[src/rtl/mem_reader_pkg.sv]
// Shared types and constants for the block reader and its return-path skid FIFO.
package mem_reader_pkg;
  typedef enum logic [1:0] {IDLE, READ, DRAIN, DONE} state_e;
  localparam int FIFO_DEPTH = 2;
endpackage

[src/rtl/mem_block_reader_skid_fifo.sv]
// Two-entry skid FIFO catching RAM read data; head is combinational and reads zero when empty.
// Pushes are credit-limited upstream, so a push never arrives while full without a pop.
module skid_fifo
  import mem_reader_pkg::*;
#(
  parameter int DATA_WIDTH = 12
) (
  input  logic                  clk,
  input  logic                  rst,
  input  logic                  push,
  input  logic [DATA_WIDTH-1:0] push_dat,
  input  logic                  pop,
  output logic [1:0]            count,
  output logic [DATA_WIDTH-1:0] head
);

  logic [DATA_WIDTH-1:0] mem_q [FIFO_DEPTH];
  logic [DATA_WIDTH-1:0] mem_d [FIFO_DEPTH];
  logic                  wr_ptr_q, wr_ptr_d;
  logic                  rd_ptr_q, rd_ptr_d;
  logic [1:0]            count_q, count_d;
  logic                  pop_ok;

  always_comb begin
    mem_d    = mem_q;
    wr_ptr_d = wr_ptr_q;
    rd_ptr_d = rd_ptr_q;
    pop_ok   = pop && (count_q != 2'd0);
    if (push) begin
      mem_d[wr_ptr_q] = push_dat;
      wr_ptr_d        = ~wr_ptr_q;
    end
    if (pop_ok) begin
      rd_ptr_d = ~rd_ptr_q;
    end
    count_d = count_q + {1'b0, push} - {1'b0, pop_ok};
  end

  always_ff @(posedge clk) begin
    if (rst) begin
      for (int i = 0; i < FIFO_DEPTH; i++) mem_q[i] <= '0;
      wr_ptr_q <= 1'b0;
      rd_ptr_q <= 1'b0;
      count_q  <= 2'd0;
    end else begin
      mem_q    <= mem_d;
      wr_ptr_q <= wr_ptr_d;
      rd_ptr_q <= rd_ptr_d;
      count_q  <= count_d;
    end
  end

  assign count = count_q;
  assign head  = (count_q != 2'd0) ? mem_q[rd_ptr_q] : '0;

endmodule

[src/rtl/mem_block_reader.sv]
// Reads length words from base address of a 1-cycle-latency RAM and streams them out in order.
// start->first outValid is 3 cycles; reads are throttled so at most 2 words are ever buffered.
module mem_block_reader
  import mem_reader_pkg::*;
#(
  parameter int DATA_WIDTH = 12,
  parameter int ADDR_WIDTH = 8
) (
  input  logic                  clk,
  input  logic                  rst,
  input  logic                  start,
  input  logic [ADDR_WIDTH-1:0] baseAddr,
  input  logic [ADDR_WIDTH-1:0] length,
  output logic                  busy,
  output logic                  done,
  output logic [ADDR_WIDTH-1:0] memAddr,
  output logic                  memRdEn,
  input  logic [DATA_WIDTH-1:0] memData,
  output logic [DATA_WIDTH-1:0] outData,
  output logic                  outValid,
  input  logic                  outReady
);

  state_e                state_q, state_d;
  logic [ADDR_WIDTH-1:0] base_q, base_d;
  logic [ADDR_WIDTH-1:0] len_q, len_d;
  logic [ADDR_WIDTH-1:0] issued_q, issued_d;
  logic [ADDR_WIDTH-1:0] addr_q, addr_d;
  logic                  inflight_q, inflight_d;
  logic [1:0]            fifo_count;
  logic                  pop;
  logic                  rd_en;
  logic [2:0]            occ;

  assign pop      = outValid & outReady;
  assign outValid = (fifo_count != 2'd0);

  always_comb begin
    state_d  = state_q;
    base_d   = base_q;
    len_d    = len_q;
    issued_d = issued_q;
    addr_d   = addr_q;
    rd_en    = 1'b0;
    // Words buffered or in flight after this cycle's pop; a new read needs a free slot.
    occ      = {1'b0, fifo_count} + {2'b00, inflight_q} - {2'b00, pop};
    case (state_q)
      IDLE: begin
        if (start) begin
          base_d   = baseAddr;
          len_d    = length;
          issued_d = '0;
          state_d  = (length == '0) ? DONE : READ;
        end
      end
      READ: begin
        if (occ < 3'd2) begin
          rd_en    = 1'b1;
          addr_d   = base_q + issued_q;
          issued_d = issued_q + 1'b1;
          if (issued_d == len_q) state_d = DRAIN;
        end
      end
      DRAIN: begin
        // Leave as the last word is handed off so done lands one cycle after it.
        if (!inflight_q && (fifo_count == 2'd0 || (fifo_count == 2'd1 && pop))) begin
          state_d = DONE;
        end
      end
      DONE:    state_d = IDLE;
      default: state_d = IDLE;
    endcase
    inflight_d = rd_en;
  end

  always_ff @(posedge clk) begin
    if (rst) begin
      state_q    <= IDLE;
      base_q     <= '0;
      len_q      <= '0;
      issued_q   <= '0;
      addr_q     <= '0;
      inflight_q <= 1'b0;
    end else begin
      state_q    <= state_d;
      base_q     <= base_d;
      len_q      <= len_d;
      issued_q   <= issued_d;
      addr_q     <= addr_d;
      inflight_q <= inflight_d;
    end
  end

  assign memRdEn = rd_en;
  assign memAddr = addr_d;
  assign busy    = (state_q == READ) || (state_q == DRAIN);
  assign done    = (state_q == DONE);

  skid_fifo #(.DATA_WIDTH(DATA_WIDTH)) u_fifo (
    .clk      (clk),
    .rst      (rst),
    .push     (inflight_q),
    .push_dat (memData),
    .pop      (pop),
    .count    (fifo_count),
    .head     (outData)
  );

endmodule

[config.mk]
export PLATFORM = ihp-sg13g2
export DESIGN_NAME = mem_block_reader
export DESIGN_NICKNAME = d
export VERILOG_FILES = /design/src/rtl/mem_reader_pkg.sv /design/src/rtl/mem_block_reader_skid_fifo.sv /design/src/rtl/mem_block_reader.sv
export SDC_FILE = /design/constraint.sdc
export NUM_CORES = 1
export LEC_CHECK = 0
export ABC_CLOCK_PERIOD_IN_PS = 2900
export CELL_PAD_IN_SITES_DETAIL_PLACEMENT = 1
export CELL_PAD_IN_SITES_GLOBAL_PLACEMENT = 1
export CORE_UTILIZATION = 53
export CTS_CLUSTER_DIAMETER = 30
export DETAILED_ROUTE_END_ITERATION = 7
export DONT_BUFFER_PORTS = 1
export GPL_TIMING_DRIVEN = 0
export PLACE_DENSITY_LB_ADDON = 0.1
export SYNTH_ARGS = -nofsm -noshare
export SYNTH_HDL_FRONTEND = slang
export SYNTH_SLANG_ARGS = --single-unit
export TNS_END_PERCENT = 50
[constraint.sdc]
create_clock -name clk -period 2.9 [get_ports clk]
set_input_delay 0.29 -clock clk [delete_from_list [all_inputs] [get_ports clk]]
set_output_delay 0.29 -clock clk [all_outputs]
set_load 0.05 [all_outputs]
==> summary.txt <==
Setup path
  • FF-to-FF Start: inflight_q$_SDFF_PP0_
  • Worst setup EP type: output pin
  • Reg2Reg Setup Slack: ~0.80 ns
  • Worst setup SP type: flip-flop
  • Worst EP required: 2.61 ns
  • Worst Setup SP: inflight_q$_SDFF_PP0_
  • Crit Path Max Fanout: 8
  • Worst setup path category: reg2out
  • Critical path arrival: ~2.4 ns

Die
  • Tap cell count: 0
  • Chip height: 149 um
  • Die W: around 150 um
  • Die ar.: 22300 um^2
  • Starting Density: 0.555
  • Num ports: 56
  • Core area: about 12000 um^2
  • Row count: 29

Timing
  • Fin crit share: 0.909
  • Max Fclk: approximately 0.38 GHz
  • Final hold vios: 0
  • Slew Limit Headroom: 0.735
  • Tmin final: roughly 2.6 ns
  • Post-Route Skew: around 0.0035 ns
  • Pins Over Slew Limit: 0
  • Unrepaired setup endpoints after global routing: no
  • Worst-margin pin slew: roughly 0.66 ns
  • Max-fanout violation count: 1
  • Setup TNS: 0 ns
  • Setup violation total in the final timing report: 0

Layout
  • Fill cell count: about 860
  • Area grow syn2layout: 15.3%
  • Final core area utilization: 0.640
  • Fin cells: between 500 and 600
  • Most frequent cells in the layout: nand2_1 (115), a21oi_1 (71), dfrbpq_1 (63), tiehi (63), buf_1 (49)
  • Commonest non-fill, non-tap cell in the layout: nand2_1
  • Share of layout cells above drive strength 1: 0.0677
  • Number of inserted diodes: 0
  • NumNets Final: approximately 610

Clock tree
  • Num CTS Buffers: 17
  • H-Tree Depth: 4
  • Clock slew seen by the registers of the worst setup and hold paths: approximately 0.03 ns
  • Total clock sinks: 63
  • Skew-Pair Late Insertion Delay: around 0.33 ns
  • CTS tree: done
  • Clock buffer depth: 2
  • Post-CTS Setup Bufs: 0
  • Clock Tree Root: buf_4

Hold path
  • HP Class: in2reg
  • Hold_sp: memData[4]

Pwr
  • Peak supply drop: ~5.7 mV
  • Pleak: 0.257 uW
  • PD cells: approximately 270 nW/um^2

Routing
  • Routed WL: ~16 mm
  • WL Metal3: 6.84 mm
  • Metal4 Routed Length: between 500 and 600 um
  • Max layer used: Metal5
  • WL Metal2: 8.17 mm
  • Routed vias/inst: 5.90
  • DRT iter0 DRCs: between 150 and 200
  • Length of the first detailed-routing pass in iterations: 4
  • Final routed DRC violation total: 0
  • DR vias: 3400
  • Antenna viol nets, final: 0
  • WL/cell: 27.0 um

Outcome
  • Status: finished with violations
  • Failing checks: fanout limit

Yosys
  • Gate Count Post-Synth: 468
  • Count of different cell masters after synthesis: 35
  • Yosys warnings: 1
  • Syn Area/Cell: between 10 and 15 um^2
  • Post-synthesis sequential area ratio: 0.446
  • Mapped Area: just under 7000 um^2
  • Yosys reg bits: 63
  • Top FF cell, synth: dfrbpq_1

GRT
  • Vias in the first global route: ~3500
  • Initial antenna violation count: 0
  • First-pass GRT wire length: 24.1 mm
  • GRT Residual Overflow: 0
  • Largest net degree at the start of global routing: 17
  • Gr usage total: 0.0990

Placement
  • DP HPWL: 12.4 mm
  • Placed insts: roughly 560
  • PortBufs: 0
  • Routability-driven placement congestion ratio: ~0.52

Flow run
  • # Max-Cap Violations: 0
==> metal layers <==
layer,up-vias,GRT usage
Metal5,-,0
Metal1,1773,-
Metal4,2,0
Metal2,1554,0.250
Metal3,71,0.157
==> per-stage QoR <==
stage / worst slack [ns] / power, uW / area, um^2 / hold WS [ns]
after floorplan: 1.16 / 1430 / 7370 / 0.275
after global placement: 0.870 / 1470 / 7370 / 0.285
after detailed placement: 0.381 / 1490 / 7570 / 0.289
after CTS: 0.00875 / 2150 / 7970 / 0.0489
after global routing: 0.0668 / 2220 / 7980 / 0.0297
final: 0.265 / 2150 / 7980 / 0.0622
==> synthesized netlist by cell type, types with 2 or more instances <==
| library cell | n | area (um^2) |
|---|---|---|
| and2_1 | 8 | 72.6 |
| xnor2_1 | 15 | 218 |
| or3_1 | 5 | 63.5 |
| buf_1 | 22 | 160 |
| nand3_1 | 8 | 72.6 |
| buf_8 | 5 | 118 |
| nor2_1 | 17 | 123 |
| inv_1 | 7 | 38.1 |
| a221oi_1 | 2 | 29.0 |
| a22oi_1 | 2 | 21.7 |
| xor2_1 | 8 | 116 |
| and4_1 | 2 | 29.0 |
| a21oi_1 | 71 | 644 |
| nand4_1 | 9 | 98.0 |
| or2_1 | 4 | 36.3 |
| nor2_2 | 3 | 32.7 |
| nor3_1 | 8 | 72.6 |
| buf_2 | 5 | 45.4 |
| nand3b_1 | 8 | 102 |
| nand2b_1 | 21 | 191 |
| nand2_1 | 115 | 835 |
| nor2b_1 | 13 | 118 |
| a21o_1 | 4 | 50.8 |
| o21ai_1 | 22 | 200 |
| buf_16 | 3 | 136 |
| dfrbpq_1 | 63 | 3090 |
| nor4_1 | 10 | 109 |
==> worst max-delay path, cell delays in order, from the launching register on <==
cell and delay (ns):
dfrbpq_1 0.17, buf_1 0.10, buf_1 0.18, o21ai_1 0.08, nand4_1 0.07, buf_2 0.11
buf_1 0.19, buf_2 0.15, buf_1 0.20, a21oi_1 0.08, a21oi_1 0.10, nand4_1 0.57
==> where the power goes <==
| group | switching [uW] | internal [uW] | total (uW) |
|---|---|---|---|
| sequential | 18.1 | 1230 | 1250 |
| clock | 247 | 416 | 663 |
| combinational | 163 | 75.5 | 238 |
==> registers in the layout, summed over array words and instances (netlist names) <==
register and count:
u_fifo.mem_q 24, addr_q 8, base_q 8, issued_q 8, len_q 8, state_q 2, u_fifo.count 2, inflight_q 1
u_fifo.rd_ptr_q 1, u_fifo.wr_ptr_q 1
==> cell families after synthesis <==
group / share of synthesized area
simple gates: 0.288
buf+inv: 0.0750
xor+xnor: 0.0482
flops: 0.446
other cells: 0.00105
mux: 0.00262
compound gates: 0.139
==> path summary, 6_finish.rpt <==
path / end / depth (start not counted)
setup / recovery: memAddr[7] / 11
hold / removal: u_fifo.mem_q[4]$_SDFFE_PP0P_ / 2
setup reg to reg: addr_q[4]$_SDFF_PP0_ / 10
hold reg to reg: u_fifo.mem_q[11]$_SDFFE_PP0P_ / 2
==> timing repair <==
item | 4_1_cts | 5_1_grt
gates resized for setup | 0 | 2
hold buffers | 0 | 0
endpoints found under the setup margin | 0 | 2
==> layout make-up <==
cell class	count	area, um^2	share of cell area
Inverter	8	45.4	0.00568
Multi-Input combinational cell	360	3310	0.415
Clock buffer	17	392	0.0491
Buffer	36	474	0.0593
Tie cell	63	457	0.0573
Sequential cell	63	3090	0.387
Clock inverter	1	5.44	0.000682
Timing Repair Buffer	28	205	0.0257
Note: power is estimated with default switching activity, not from simulation.
